===== src/rtl/apb4_master_bridge.sv =====
// apb4_master_bridge
// Single-outstanding APB4 requester. A command accepted on the cmd_* valid/ready
// channel becomes one APB4 SETUP + ACCESS transfer. The result (read data, slave
// error, timeout) is returned on the rsp_* valid/ready channel.
//
// Ports:
//   pclk, preset          clock; synchronous active-high reset
//   cmd_valid/cmd_ready   command handshake
//   cmd_write, cmd_addr, cmd_wdata, cmd_strb, cmd_prot   command payload
//   rsp_valid/rsp_ready   response handshake
//   rsp_rdata, rsp_err, rsp_timeout                      response payload
//   psel, penable, pwrite, paddr, pwdata, pstrb, pprot   APB4 requester outputs
//   prdata, pready, pslverr                              APB4 completer inputs
//
// DATA_WIDTH must be 8, 16 or 32. TIMEOUT = 0 disables the wait-state timeout.
module apb4_master_bridge #(
  parameter int ADDR_WIDTH = 32,
  parameter int DATA_WIDTH = 32,
  parameter int TIMEOUT    = 16
) (
  input  logic                    pclk,
  input  logic                    preset,
  input  logic                    cmd_valid,
  output logic                    cmd_ready,
  input  logic                    cmd_write,
  input  logic [ADDR_WIDTH-1:0]   cmd_addr,
  input  logic [DATA_WIDTH-1:0]   cmd_wdata,
  input  logic [DATA_WIDTH/8-1:0] cmd_strb,
  input  logic [2:0]              cmd_prot,
  output logic                    rsp_valid,
  input  logic                    rsp_ready,
  output logic [DATA_WIDTH-1:0]   rsp_rdata,
  output logic                    rsp_err,
  output logic                    rsp_timeout,
  output logic                    psel,
  output logic                    penable,
  output logic                    pwrite,
  output logic [ADDR_WIDTH-1:0]   paddr,
  output logic [DATA_WIDTH-1:0]   pwdata,
  output logic [DATA_WIDTH/8-1:0] pstrb,
  output logic [2:0]              pprot,
  input  logic [DATA_WIDTH-1:0]   prdata,
  input  logic                    pready,
  input  logic                    pslverr
);

  localparam int STRB_WIDTH = DATA_WIDTH / 8;
  localparam int CNT_WIDTH  = (TIMEOUT > 0) ? $clog2(TIMEOUT + 1) : 1;
  // Abort happens on the edge where the counter would reach TIMEOUT, so at
  // most TIMEOUT ACCESS cycles are spent with pready low.
  localparam logic [CNT_WIDTH-1:0] CNT_LAST =
    (TIMEOUT > 0) ? CNT_WIDTH'(TIMEOUT - 1) : '0;

  typedef enum logic [1:0] {
    IDLE,
    SETUP,
    ACCESS,
    RESP
  } state_t;

  state_t                 state;
  state_t                 state_next;
  logic [CNT_WIDTH-1:0]   wait_cnt;
  logic                   cmd_fire;
  logic                   timeout_hit;

  assign cmd_fire    = cmd_valid & cmd_ready;
  assign timeout_hit = (TIMEOUT != 0) && (state == ACCESS) && !pready &&
                       (wait_cnt == CNT_LAST);

  // State register
  always_ff @(posedge pclk) begin
    if (preset) begin
      state <= IDLE;
    end else begin
      state <= state_next;
    end
  end

  // Next-state logic; RESP always returns to IDLE, never straight to SETUP
  always_comb begin
    state_next = state;
    case (state)
      IDLE:    if (cmd_valid)              state_next = SETUP;
      SETUP:                               state_next = ACCESS;
      ACCESS:  if (pready || timeout_hit)  state_next = RESP;
      RESP:    if (rsp_ready)              state_next = IDLE;
      default:                             state_next = IDLE;
    endcase
  end

  // Handshake and APB control outputs are decoded from state alone
  always_comb begin
    cmd_ready = 1'b0;
    psel      = 1'b0;
    penable   = 1'b0;
    rsp_valid = 1'b0;
    case (state)
      IDLE:    cmd_ready = 1'b1;
      SETUP:   psel      = 1'b1;
      ACCESS: begin
        psel    = 1'b1;
        penable = 1'b1;
      end
      RESP:    rsp_valid = 1'b1;
      default: cmd_ready = 1'b0;
    endcase
  end

  // Transfer attributes, wait counter and response capture.
  // APB attributes are only loaded at command accept, so they stay stable
  // through the transfer and keep their last value afterwards.
  always_ff @(posedge pclk) begin
    if (preset) begin
      pwrite      <= 1'b0;
      paddr       <= '0;
      pwdata      <= '0;
      pstrb       <= '0;
      pprot       <= '0;
      wait_cnt    <= '0;
      rsp_rdata   <= '0;
      rsp_err     <= 1'b0;
      rsp_timeout <= 1'b0;
    end else begin
      if (cmd_fire) begin
        pwrite   <= cmd_write;
        paddr    <= cmd_addr;
        pwdata   <= cmd_wdata;
        pstrb    <= cmd_write ? cmd_strb : {STRB_WIDTH{1'b0}};
        pprot    <= cmd_prot;
        wait_cnt <= '0;
      end
      if (state == ACCESS) begin
        if (pready) begin
          rsp_rdata   <= pwrite ? {DATA_WIDTH{1'b0}} : prdata;
          rsp_err     <= pslverr;
          rsp_timeout <= 1'b0;
        end else begin
          wait_cnt <= wait_cnt + CNT_WIDTH'(1);
          if (timeout_hit) begin
            rsp_rdata   <= '0;
            rsp_err     <= 1'b1;
            rsp_timeout <= 1'b1;
          end
        end
      end
    end
  end

endmodule


===== config.mk =====
export PLATFORM = ihp-sg13g2
export DESIGN_NAME = apb4_master_bridge
export DESIGN_NICKNAME = d
export VERILOG_FILES = /design/src/rtl/apb4_master_bridge.sv
export SDC_FILE = /design/constraint.sdc
export NUM_CORES = 1
export LEC_CHECK = 0
export BUFFER_PORTS_ARGS = -buffer_cell sg13g2_buf_2
export CORE_ASPECT_RATIO = 2
export CORE_MARGIN = 20
export CORE_UTILIZATION = 30
export CTS_BUF_LIST = sg13g2_buf_8
export DETAILED_ROUTE_END_ITERATION = 10
export GPL_TIMING_DRIVEN = 0
export PLACE_DENSITY = 0.54
export SKIP_CTS_REPAIR_TIMING = 1
export SYNTH_ARGS = -nofsm -noshare
export SYNTH_HDL_FRONTEND = slang
export SYNTH_SLANG_ARGS = --single-unit

===== constraint.sdc =====
create_clock -name pclk -period 2.5 [get_ports pclk]
set_input_delay 0.25 -clock pclk [delete_from_list [all_inputs] [get_ports pclk]]
set_output_delay 0.25 -clock pclk [all_outputs]
set_load 0.005 [all_outputs]

===== ihp-sg13g2_excerpts/config.mk =====
# Excerpt of ihp-sg13g2/config.mk
# The design's config.mk overrides what is set with ?=.
export DONT_USE_CELLS += \
sg13g2_lgcp_1 \
sg13g2_sighold \
sg13g2_slgcp_1 \
sg13g2_dfrbp_2
export IO_PLACER_V ?= Metal2
export IO_PLACER_H ?= Metal3
export MIN_ROUTING_LAYER    ?= Metal2
export MAX_ROUTING_LAYER    ?= Metal5

===== ihp-sg13g2_excerpts/tech.lef =====
# Excerpt of ihp-sg13g2/lef/sg13g2_tech.lef
LAYER Metal1
  TYPE ROUTING ;
  DIRECTION HORIZONTAL ;
  PITCH 0.42 ;
  WIDTH 0.16 ;
END Metal1
LAYER Metal2
  TYPE ROUTING ;
  DIRECTION VERTICAL ;
  PITCH 0.48 ;
  WIDTH 0.20 ;
END Metal2
LAYER Metal3
  TYPE ROUTING ;
  DIRECTION HORIZONTAL ;
  PITCH 0.42 ;
  WIDTH 0.20 ;
END Metal3
LAYER Metal4
  TYPE ROUTING ;
  DIRECTION VERTICAL ;
  PITCH 0.48 ;
  WIDTH 0.20 ;
END Metal4
LAYER Metal5
  TYPE ROUTING ;
  DIRECTION HORIZONTAL ;
  PITCH 0.42 ;
  WIDTH 0.20 ;
END Metal5
# Excerpt of ihp-sg13g2/lef/sg13g2_stdcell.lef
SITE CoreSite
  CLASS CORE ;
  SIZE 0.48 BY 3.78 ;
END CoreSite

===== ihp-sg13g2_excerpts/setRC.tcl =====
# Excerpt of ihp-sg13g2/setRC.tcl
# kohm/um and pF/um, for estimates until the routed wires are extracted.
set_layer_rc -layer Metal2 -resistance 2.53519E-03 -capacitance 1.69121E-04
set_layer_rc -layer Metal3 -resistance 1.54329E-03 -capacitance 1.82832E-04
set_layer_rc -layer Metal4 -resistance 6.31424E-04 -capacitance 1.66454E-04
set_layer_rc -layer Metal5 -resistance 6.84051E-04 -capacitance 8.57431E-05
set_wire_rc -signal -resistance 2.07259E-03 -capacitance 1.73072E-04
set_wire_rc -clock -resistance 2.48603E-03 -capacitance 1.44812E-04

===== ihp-sg13g2_excerpts/cells.lib =====
/* Excerpt of the cell library that the flow read, with its values unchanged. Cells: for some kinds
   of gate, the type with the most instances after synthesis (run 1). It also covers part of the
   worst setup path after layout (run 1). Delay tables are given for some arcs of that path. Other
   cells, attributes and tables are omitted. */
/* ihp-sg13g2/lib/sg13g2_stdcell_typ_1p20V_25C.lib */
library (sg13g2_stdcell_typ_1p20V_25C) {
  delay_model : table_lookup;
  capacitive_load_unit (1,pf);
  leakage_power_unit : "1pW";
  time_unit : "1ns";
  voltage_unit : "1V";
  input_threshold_pct_fall : 50;
  input_threshold_pct_rise : 50;
  nom_temperature : 25;
  nom_voltage : 1.2;
  output_threshold_pct_fall : 50;
  output_threshold_pct_rise : 50;
  slew_lower_threshold_pct_fall : 20;
  slew_lower_threshold_pct_rise : 20;
  slew_upper_threshold_pct_fall : 80;
  slew_upper_threshold_pct_rise : 80;
  operating_conditions (sg13g2_stdcell_typ_1p20V_25C) {
    process : 1;
    temperature : 25;
    voltage : 1.2;
  }
  lu_table_template (TIMING_DELAY_7x7ds1) {
    variable_1 : input_net_transition;
    variable_2 : total_output_net_capacitance;
  }
  cell (sg13g2_a21oi_1) {
    area : 9.072;
    cell_leakage_power : 114.477;
    pin (Y) {
      direction : "output";
      function : "!((A1*A2)+B1)";
    }
    pin (A1) {
      direction : "input";
      capacitance : 0.00301392;
    }
    pin (A2) {
      direction : "input";
      capacitance : 0.00304949;
    }
    pin (B1) {
      direction : "input";
      capacitance : 0.00287829;
    }
  }
  cell (sg13g2_and2_1) {
    area : 9.072;
    cell_leakage_power : 137.61;
    pin (X) {
      direction : "output";
      function : "(A*B)";
    }
    pin (A) {
      direction : "input";
      capacitance : 0.00254256;
    }
    pin (B) {
      direction : "input";
      capacitance : 0.00253612;
    }
  }
  cell (sg13g2_buf_8) {
    area : 23.5872;
    pin (X) {
      direction : "output";
      function : "A";
      timing () {
        related_pin : "A";
        timing_sense : positive_unate;
        timing_type : combinational;
        cell_rise (TIMING_DELAY_7x7ds1) {
          index_1 ("0.0186, 0.0966, 0.174, 0.3294, 0.6408, 1.263, 2.5074");
          index_2 ("0.001, 0.1872, 0.312, 0.5184, 0.864, 1.44, 2.4");
          values ( \
            "0.0558704, 0.128711, 0.172578, 0.244419, 0.365035, 0.565099, 0.898737", \
            "0.0936785, 0.167695, 0.211413, 0.283443, 0.403843, 0.604508, 0.938082", \
            "0.118276, 0.194256, 0.23788, 0.309986, 0.430223, 0.630608, 0.964049", \
            "0.153844, 0.234287, 0.277558, 0.348997, 0.468887, 0.668695, 1.00243", \
            "0.202884, 0.292883, 0.335451, 0.406911, 0.526009, 0.725633, 1.05896", \
            "0.269509, 0.377137, 0.419155, 0.489546, 0.608051, 0.806617, 1.13888", \
            "0.359444, 0.487487, 0.536873, 0.606497, 0.725066, 0.923544, 1.25452" \
          );
        }
      }
    }
    pin (A) {
      direction : "input";
      capacitance : 0.00856578;
    }
  }
  cell (sg13g2_dfrbpq_1) {
    area : 48.9888;
    cell_leakage_power : 510.516;
    pin (Q) {
      direction : "output";
      function : "IQ";
    }
    pin (CLK) {
      direction : "input";
      capacitance : 0.00276968;
    }
    pin (D) {
      direction : "input";
      capacitance : 0.00141962;
    }
    pin (RESET_B) {
      direction : "input";
      capacitance : 0.00508666;
    }
    ff (IQ,IQN) {
      clear : "RESET_B'";
      clocked_on : "CLK";
      next_state : "D";
    }
  }
  cell (sg13g2_mux2_1) {
    area : 18.144;
    cell_leakage_power : 246.339;
    pin (X) {
      direction : "output";
      function : "(!S*A0)+(S*A1)";
    }
    pin (A0) {
      direction : "input";
      capacitance : 0.00278055;
    }
    pin (A1) {
      direction : "input";
      capacitance : 0.00288461;
    }
    pin (S) {
      direction : "input";
      capacitance : 0.00505031;
    }
  }
  cell (sg13g2_nand2_1) {
    area : 7.2576;
    cell_leakage_power : 81.2456;
    pin (Y) {
      direction : "output";
      function : "!(A*B)";
      timing () {
        related_pin : "B";
        timing_sense : negative_unate;
        timing_type : combinational;
        cell_fall (TIMING_DELAY_7x7ds1) {
          index_1 ("0.0186, 0.0966, 0.174, 0.3294, 0.6408, 1.263, 2.5074");
          index_2 ("0.001, 0.0234, 0.039, 0.0648, 0.108, 0.18, 0.3");
          values ( \
            "0.0350609, 0.128175, 0.191859, 0.297118, 0.473446, 0.766725, 1.25585", \
            "0.0596944, 0.16506, 0.229528, 0.335047, 0.5114, 0.805367, 1.2942", \
            "0.0739712, 0.196359, 0.264002, 0.370969, 0.547623, 0.84148, 1.33094", \
            "0.0923331, 0.247586, 0.323694, 0.43819, 0.618674, 0.913244, 1.40263", \
            "0.116725, 0.327295, 0.421046, 0.55329, 0.750662, 1.05624, 1.54838", \
            "0.151386, 0.445147, 0.56843, 0.735453, 0.970356, 1.31214, 1.83084", \
            "0.202186, 0.606791, 0.781096, 1.00635, 1.30755, 1.72415, 2.31785" \
          );
        }
      }
    }
    pin (A) {
      direction : "input";
      capacitance : 0.00288593;
    }
    pin (B) {
      direction : "input";
      capacitance : 0.00297812;
    }
  }
  cell (sg13g2_nor2_2) {
    area : 10.8864;
    pin (Y) {
      direction : "output";
      function : "!(A+B)";
      timing () {
        related_pin : "A";
        timing_sense : negative_unate;
        timing_type : combinational;
        cell_fall (TIMING_DELAY_7x7ds1) {
          index_1 ("0.0186, 0.0966, 0.174, 0.3294, 0.6408, 1.263, 2.5074");
          index_2 ("0.001, 0.0234, 0.039, 0.0648, 0.108, 0.18, 0.3");
          values ( \
            "0.0236448, 0.0508169, 0.0683908, 0.097183, 0.145152, 0.224997, 0.357875", \
            "0.0488899, 0.091966, 0.11369, 0.145627, 0.195128, 0.275196, 0.407952", \
            "0.0630889, 0.119788, 0.147083, 0.184969, 0.24015, 0.323685, 0.457255", \
            "0.0821447, 0.160538, 0.196736, 0.246165, 0.313683, 0.409898, 0.552432", \
            "0.107761, 0.21851, 0.269656, 0.336558, 0.427792, 0.549322, 0.718819", \
            "0.140389, 0.295625, 0.369342, 0.466302, 0.592059, 0.759088, 0.979223", \
            "0.180284, 0.392225, 0.497334, 0.637543, 0.821696, 1.05597, 1.36156" \
          );
        }
      }
    }
    pin (A) {
      direction : "input";
      capacitance : 0.00580332;
    }
    pin (B) {
      direction : "input";
      capacitance : 0.00560432;
    }
  }
}

## Cells and area after synthesis (run 1), for the excerpt's cell types

Cells by type:

| cell | count | area (um2) |
|---|---|---|
| nand2_1 | 143 | 1037.8 |
| dfrbpq_1 | 113 | 5535.7 |
| a21oi_1 | 76 | 689.5 |
| and2_1 | 34 | 308.4 |
| mux2_1 | 32 | 580.6 |
| buf_8 | 5 | 117.9 |
| nor2_2 | 2 | 21.8 |
| other types (20) | 104 | 921.7 |
| total | 509 | 9213.5 |

## Cell delays on the worst setup path of the routed design (run 1)

With extracted wires. A load is pins plus wire; the timer also models wire resistance, so a delay can differ from the table's value at that load.

- Kind: reg2reg
- Clock arrival at the launching flip-flop: 0.2992 ns

Arc by arc:

| cell | pins | edge in and out | wire delay to the input (ns) | input transition (ns) | output load (pF) | cell delay (ns) |
|---|---|---|---|---|---|---|
| dfrbpq_1 | CLK -> Q | rise -> rise | 0.0000 | 0.0236 | 0.0090 | 0.1820 |
| buf_8 | A -> X | rise -> rise | 0.0000 | 0.0463 | 0.0290 | 0.0802 |
| nor2_2 | A -> Y | rise -> fall | 0.0003 | 0.0283 | 0.0208 | 0.0523 |
| nand2_1 | B -> Y | fall -> rise | 0.0002 | 0.0429 | 0.0165 | 0.0822 |
| buf_1 | A -> X | rise -> rise | 0.0002 | 0.0808 | 0.0328 | 0.1684 |
| buf_1 | A -> X | rise -> rise | 0.0002 | 0.1394 | 0.0670 | 0.2816 |
| buf_1 | A -> X | rise -> rise | 0.0007 | 0.2766 | 0.0170 | 0.1721 |
| buf_1 | A -> X | rise -> rise | 0.0001 | 0.0812 | 0.0382 | 0.1836 |
| nand2_1 | B -> Y | rise -> fall | 0.0005 | 0.1609 | 0.0037 | 0.0861 |
| a21oi_1 | A2 -> Y | fall -> rise | 0.0000 | 0.0492 | 0.0072 | 0.1028 |

- Arrival: 1.6929 ns
- Required time: 2.6615 ns
- Path slack: 0.9686 ns

==> results.txt, run 1 <==
Initial DRC Count: 157
Metal3 WL: 11210 um
Antenna violations before repair: 0
Highest clock rate: 653.0 MHz
CP Launch Type: flip-flop
Vias/cell: 4.744
Synthesis Warnings: 1
N_taps: 0
Global-route usage over all layers: 7.011%
Clock sinks: 113
Routed WL per cell: 25.93 um
Slowest-stage cell, CP: buf_1
Max clock buf depth: 3
I/O pins: 220
Filler Cell Count: 1861
Total gr overflow: 0
First-pass GRT wire length: 35160 um
TritonCTS clock tree: built
Largest stage delay on the critical path: 280 ps
DP Area: 12250 um^2
Final WS setup: 968.6 ps
# rows: 64
Mapped Cells: 509
Worst-path clk slew: 20 ps
Unique masters post-synth: 27
Max cap viols: 0
DRC: 0
DR vias: 4445
Setup TNS Final: 0 ps
Inserted Clock Buffers: 49
Critical Path AT: 1690 ps
Crit Path Class: reg -> reg
#FFs+latches synth: 113
Most common cell after layout, fill and taps aside: buf_2
Final core utilization: 45.20%
Worst-margin pin slew: 308.2 ps
Share of cells above drive strength 1: 29.67%
Final-report max-slew violation count: 0
Cell family with most CP delay: buffers and inverters
Finished Cell Area: 13490 um^2
CP required: 2660 ps
RSZ-0062 raised after global routing: no
Wire length on Metal2: 12980 um
Pre-CTS WS: 918.2 ps
Clk Latency, worst-skew pair: 300 ps
Initial Util: 30.87%
Crit end category: flip-flop
DR pass1 iterations: 4
Post-DP HPWL: 19920 um
Syn Std Cell Area: 9214 um^2
Crit-path max FO: 8
Outcome: complete, but fails checks
Power Dens Cells: 378.9 nW/um^2
Hold Violations, Final: 0
CTS root buffer: buf_8
Largest net degree at the start of global routing: 17
Peak supply drop: 17.27 mV
Final period util: 61.26%
# diodes: 0
Min-delay worst type: in -> reg
Tmin final: 1531 ps
Sequential-to-total area share from yosys stat: 60.08%
Slew HR: 87.71%
Commonest non-fill, non-tap cells in the layout: buf_2 (219), nand2_1 (143), dfrbpq_1 (113), tiehi (113), a21oi_1 (76)
Final Skew: 4.240 ps
CP dominant cell by count: buf_1
Failing checks: max-fanout violations
Worst path cell trace: buf_8, nor2_2, nand2_1, buf_1, buf_1, buf_1, buf_1, nand2_1, a21oi_1
Die Area: 47180 um^2
Endpoints failing setup: 0
Max-fanout violation count: 1
Vias in the first global route: 4806
Number of port buffers: 218
Routed Antenna Nets: 0
Area growth, synth to finish: 46.40%
Top layer used by detailed routing: Metal4
Overall die height: 287.8 um
Pleak: 1093 nW
Worst path bufs/invs: 5
Final net count: 1034
WL final: 24300 um
Core footprint: 29840 um^2
Chip Width: 163.9 um
GP Congestion: 0.5606
Avg Inst Size Synth: 18.10 um^2
Metal4 routed WL: 116 um
Htree depth: 5
[final cells by class]
cell class                 count  area, um^2  area share, %
buffer                        38       366.5          2.717
clock buffer                  49        1156          8.569
clock inverter                15       81.65         0.6053
inverter                       3       16.33         0.1211
multi-input combinational    354        3288          24.37
sequential                   113        5536          41.04
tie                          113       820.1          6.080
timing repair buffer         252        2224          16.49
[Yosys cell counts (all sizes together)]
cell type  number  share of area, %
nand2b          2              0.20
nor4            1              0.24
or2             2              0.20
dfrbpq        113                60
a22oi           1              0.12
a21oi          76               7.5
nor2b          32               3.2
nand4           2              0.24
nand3           9              0.89
buf            38               4.0
xnor2           1              0.16
nor2            6              0.55
inv             3              0.18
nand2         143                11
a221oi          1              0.16
nand3b          1              0.14
mux2           32               6.3
and3            1              0.14
nor3            9              0.96
and2           34               3.3
tiehi           1             0.079
xor2            1              0.16
[flip-flops by register name, indices dropped and copies added (netlist names)]
| signal | count |
|---|---|
| pstrb | 4 |
| rsp_err | 1 |
| wait_cnt | 5 |
| pprot | 3 |
| rsp_rdata | 32 |
| pwdata | 32 |
| pwrite | 1 |
| state | 2 |
| rsp_timeout | 1 |
| paddr | 32 |
[power by group]
group / total [W] / switching, W / internal (W)
Sequential: 0.00260 / 0.0000282 / 0.00257
Clock: 0.00211 / 0.000666 / 0.00145
Combinational: 0.000400 / 0.000214 / 0.000185
[final timing paths]
path,slack (ps),end,startpoint,depth (start not counted)
worst max register to register,970,paddr[10]$_SDFFE_PP0P_,state[1]$_SDFFE_PP0P_,9
worst min register to register,290,pwdata[16]$_SDFFE_PP0P_,pwdata[16]$_SDFFE_PP0P_,2
worst max-delay path,970,paddr[10]$_SDFFE_PP0P_,state[1]$_SDFFE_PP0P_,9
worst min-delay path,120,pwdata[16]$_SDFFE_PP0P_,cmd_wdata[16],3
[per-layer routing]
layer / GRT usage, % / vias up
Metal5: 0 / -
Metal4: 0 / 0
Metal3: 11.34 / 20
Metal2: 17.33 / 1934
Metal1: - / 2491
[worst reg2reg max path: stages, from the launching register on]
cell and delay (ps):
dfrbpq_1 180, buf_8 80, nor2_2 50, nand2_1 80, buf_1 170, buf_1 280
buf_1 170, buf_1 180, nand2_1 90, a21oi_1 100
[cell families after synthesis]
logic type / count (synthesis) / share of synthesized area, %
AND/OR/NAND/NOR: 242 / 21.31
flip-flops: 113 / 60.08
AO/OA/AOI/OAI: 78 / 7.759
buffers and inverters: 41 / 4.155
multiplexers: 32 / 6.302
XOR/XNOR: 2 / 0.3151
other: 1 / 0.07877
[through the flow]
| step | cells | total power [W] | hold slack, ps |
|---|---|---|---|
| after floorplan | 621 | 0.002798 | 280.6 |
| after global placement | 839 | 0.002995 | 284.8 |
| after detailed placement | 873 | 0.003022 | 288.6 |
| after CTS | 937 | 0.005154 | 82.28 |
| after global routing | 937 | 0.005300 | 72.91 |
| final | 937 | 0.005111 | 115.3 |
Note: power is estimated with default switching activity, not from simulation.
==> inputs of run 2 (changes only) <==
Settings changed: ABC_AREA from default to 1.
Clock period 2.5 ns to 1.5 ns, I/O delays scaled along.
==> results.txt, run 2 <==
Outcome: complete, but fails checks
Failing checks: max-fanout violations
Final Skew: 3.657 ps
Overall die height: 291.8 um
Yosys top cell area share: 58.23%
Clk Latency, worst-skew pair: 300 ps
Final WS setup: 48.90 ps
Final period util: 96.74%
Pre-CTS WS: -366.1 ps
DR vias: 4874
Crit-path max FO: 8
Worst-path clk slew: 20 ps
#FFs+latches synth: 113
Placed cell count: 946
Hold Violations, Final: 0
Commonest non-fill, non-tap cells in the layout: buf_2 (227), tiehi (113), dfrbpq_1 (111), inv_1 (90), buf_1 (77)
Max-fanout violation count: 1
Hold_sp: cmd_strb[0]
Most common cell after layout, fill and taps aside: buf_2
Share of cells above drive strength 1: 33.66%
Largest net degree at the start of global routing: 17
Commonest cells in the synthesized netlist: dfrbpq_1 (113), a21oi_1 (76), inv_1 (75), nand2_1 (75), o21ai_1 (70)
Initial Util: 30.89%
# rows: 65
First-pass GRT wire length: 38790 um
Filler Cell Count: 1968
Routed WL per cell: 26.06 um
Die Area: 48400 um^2
Inserted Clock Buffers: 49
Endpoints failing setup: 0
Pleak: 1106 nW
Antenna violations before repair: 0
Flop2flop setup slack: 50 ps
FF-to-FF End: rsp_rdata[11]$_SDFFE_PP0P_
Routed Antenna Nets: 0
N_taps: 0
WL final: 26710 um
Post-DP HPWL: 21960 um
Vias in the first global route: 5065
Reg2Reg Depth: 14
Power Dens Cells: 702.6 nW/um^2
Cell with the most instances after synthesis: dfrbpq_1
Initial DRC Count: 187
CP required: 1690 ps
Max clock buf depth: 3
Sequential-to-total area share from yosys stat: 58.23%
Critical Path AT: 1640 ps
Final net count: 1122
Crit Path Class: reg -> reg
GP Congestion: 0.5889
Peak supply drop: 9.893 mV
Core footprint: 30780 um^2
DR pass1 iterations: 4
Avg Inst Size Synth: 16.53 um^2
Unique masters post-synth: 22
Chip Width: 165.9 um
Multi-input logic area: 3197 um^2
DRC: 0
Area contributors post-synth: dfrbpq_1 (58%), a21oi_1 (7.3%), o21ai_1 (6.7%)
Synthesis Warnings: 1
Hold Path Stages: 3
DP Area: 12600 um^2
CP Launch Type: flip-flop
Tmin final: 1451 ps
Global-route usage over all layers: 7.456%
Top flop regs: paddr x32, pwdata x32, rsp_rdata x32
Finished Cell Area: 14210 um^2
Post-synth top flop: dfrbpq_1
CTS root buffer: buf_8
Slew HR: 89.28%
Syn Std Cell Area: 9507 um^2
Min-delay worst type: in -> reg
Sequential cell area: 5539 um^2
Final Power: 0.009982 W
Total gr overflow: 0
Reg2reg start: state[1]$_SDFFE_PP0P_
Area growth, synth to finish: 49.43%
Most area-hungry cell type in the Yosys netlist: dfrbpq_1
Highest clock rate: 689.1 MHz
Max cap viols: 0
Worst-margin pin slew: 268.8 ps
Vias/cell: 4.755
Crit end category: flip-flop
Htree depth: 5
I/O pins: 220
Clock sinks: 113
Number of port buffers: 219
Hold EP: pstrb[0]$_SDFFE_PP0P_
Mapped Cells: 575
Post-Layout Cell Count: 1025
RSZ-0062 raised after global routing: yes
# diodes: 0
Final-report max-slew violation count: 0
TritonCTS clock tree: built
## run 2: area by class of cell
type	count	share of cell area [%]
multi-input combinational	340	22.50
inverter	76	2.950
sequential	113	38.99
tie	113	5.773
buffer	42	2.580
clock buffer	49	8.135
timing repair buffer	277	18.49
clock inverter	15	0.5747
## run 2: routing by layer
metal / global-route usage (%) / part of all wire, % / routed length [um] / vias to the layer above
Metal1: - / - / - / 2713
Metal2: 19.03 / 55 / 14660 / 2114
Metal3: 11.67 / 45 / 11910 / 45
Metal4: 0 / 0.48 / 128 / 2
Metal5: 0 / 0.019 / 5 / -
## run 2: metrics by stage
step                hold slack (ps)  setup TNS, ps  utilization (%)
floorplan                     208.7              0                -
global placement              275.1              0            39.98
detailed placement            277.9         -10620            40.93
CTS                          -18.26         -11140            44.95
global route                  15.60          -1166            46.15
finish                        44.33              0            46.15
## run 2: critical path, cell delays in order, from the launching register on
cell and delay [ps]:
dfrbpq_2 200, inv_4 30, nor3_2 140, nand3_1 160, nor2b_2 90, nand3_1 110
buf_4 100, buf_16 80, nand2_2 100, buf_8 110, buf_8 60, buf_1 60
nand2_2 40, nand2_2 30, nor2b_1 30
## run 2: logic make-up after synthesis
group           count (synthesis)  synth area share, %
simple gates                  189                18.32
compound gates                150                14.39
buf+inv                       121                8.836
flops                         113                58.23
xor+xnor                        1               0.1527
other cells                     1              0.07634
## run 2: worst max-delay path by stage
| stage | to | cells past startpoint | from | slack (ps) |
|---|---|---|---|---|
| detailed placement | rsp_rdata[13]$_SDFFE_PP0P_ | 14 | state[1]$_SDFFE_PP0P_ | -370 |
| floorplan | rsp_rdata[10]$_SDFFE_PP0P_ | 12 | state[1]$_SDFFE_PP0P_ | 320 |
| global placement | rsp_rdata[21]$_SDFFE_PP0P_ | 12 | state[1]$_SDFFE_PP0P_ | 90 |
| global route | rsp_rdata[11]$_SDFFE_PP0P_ | 14 | state[1]$_SDFFE_PP0P_ | -70 |
| CTS | rsp_rdata[13]$_SDFFE_PP0P_ | 14 | state[1]$_SDFFE_PP0P_ | -380 |
| finish | rsp_rdata[11]$_SDFFE_PP0P_ | 14 | state[1]$_SDFFE_PP0P_ | 50 |
## run 2: power by group
part,internal [W],switching [W],total [W]
clock network,0.00241,0.00112,0.00353
logic,0.000780,0.000834,0.00161
registers,0.00470,0.000139,0.00484
total,0.00789,0.00209,0.00998
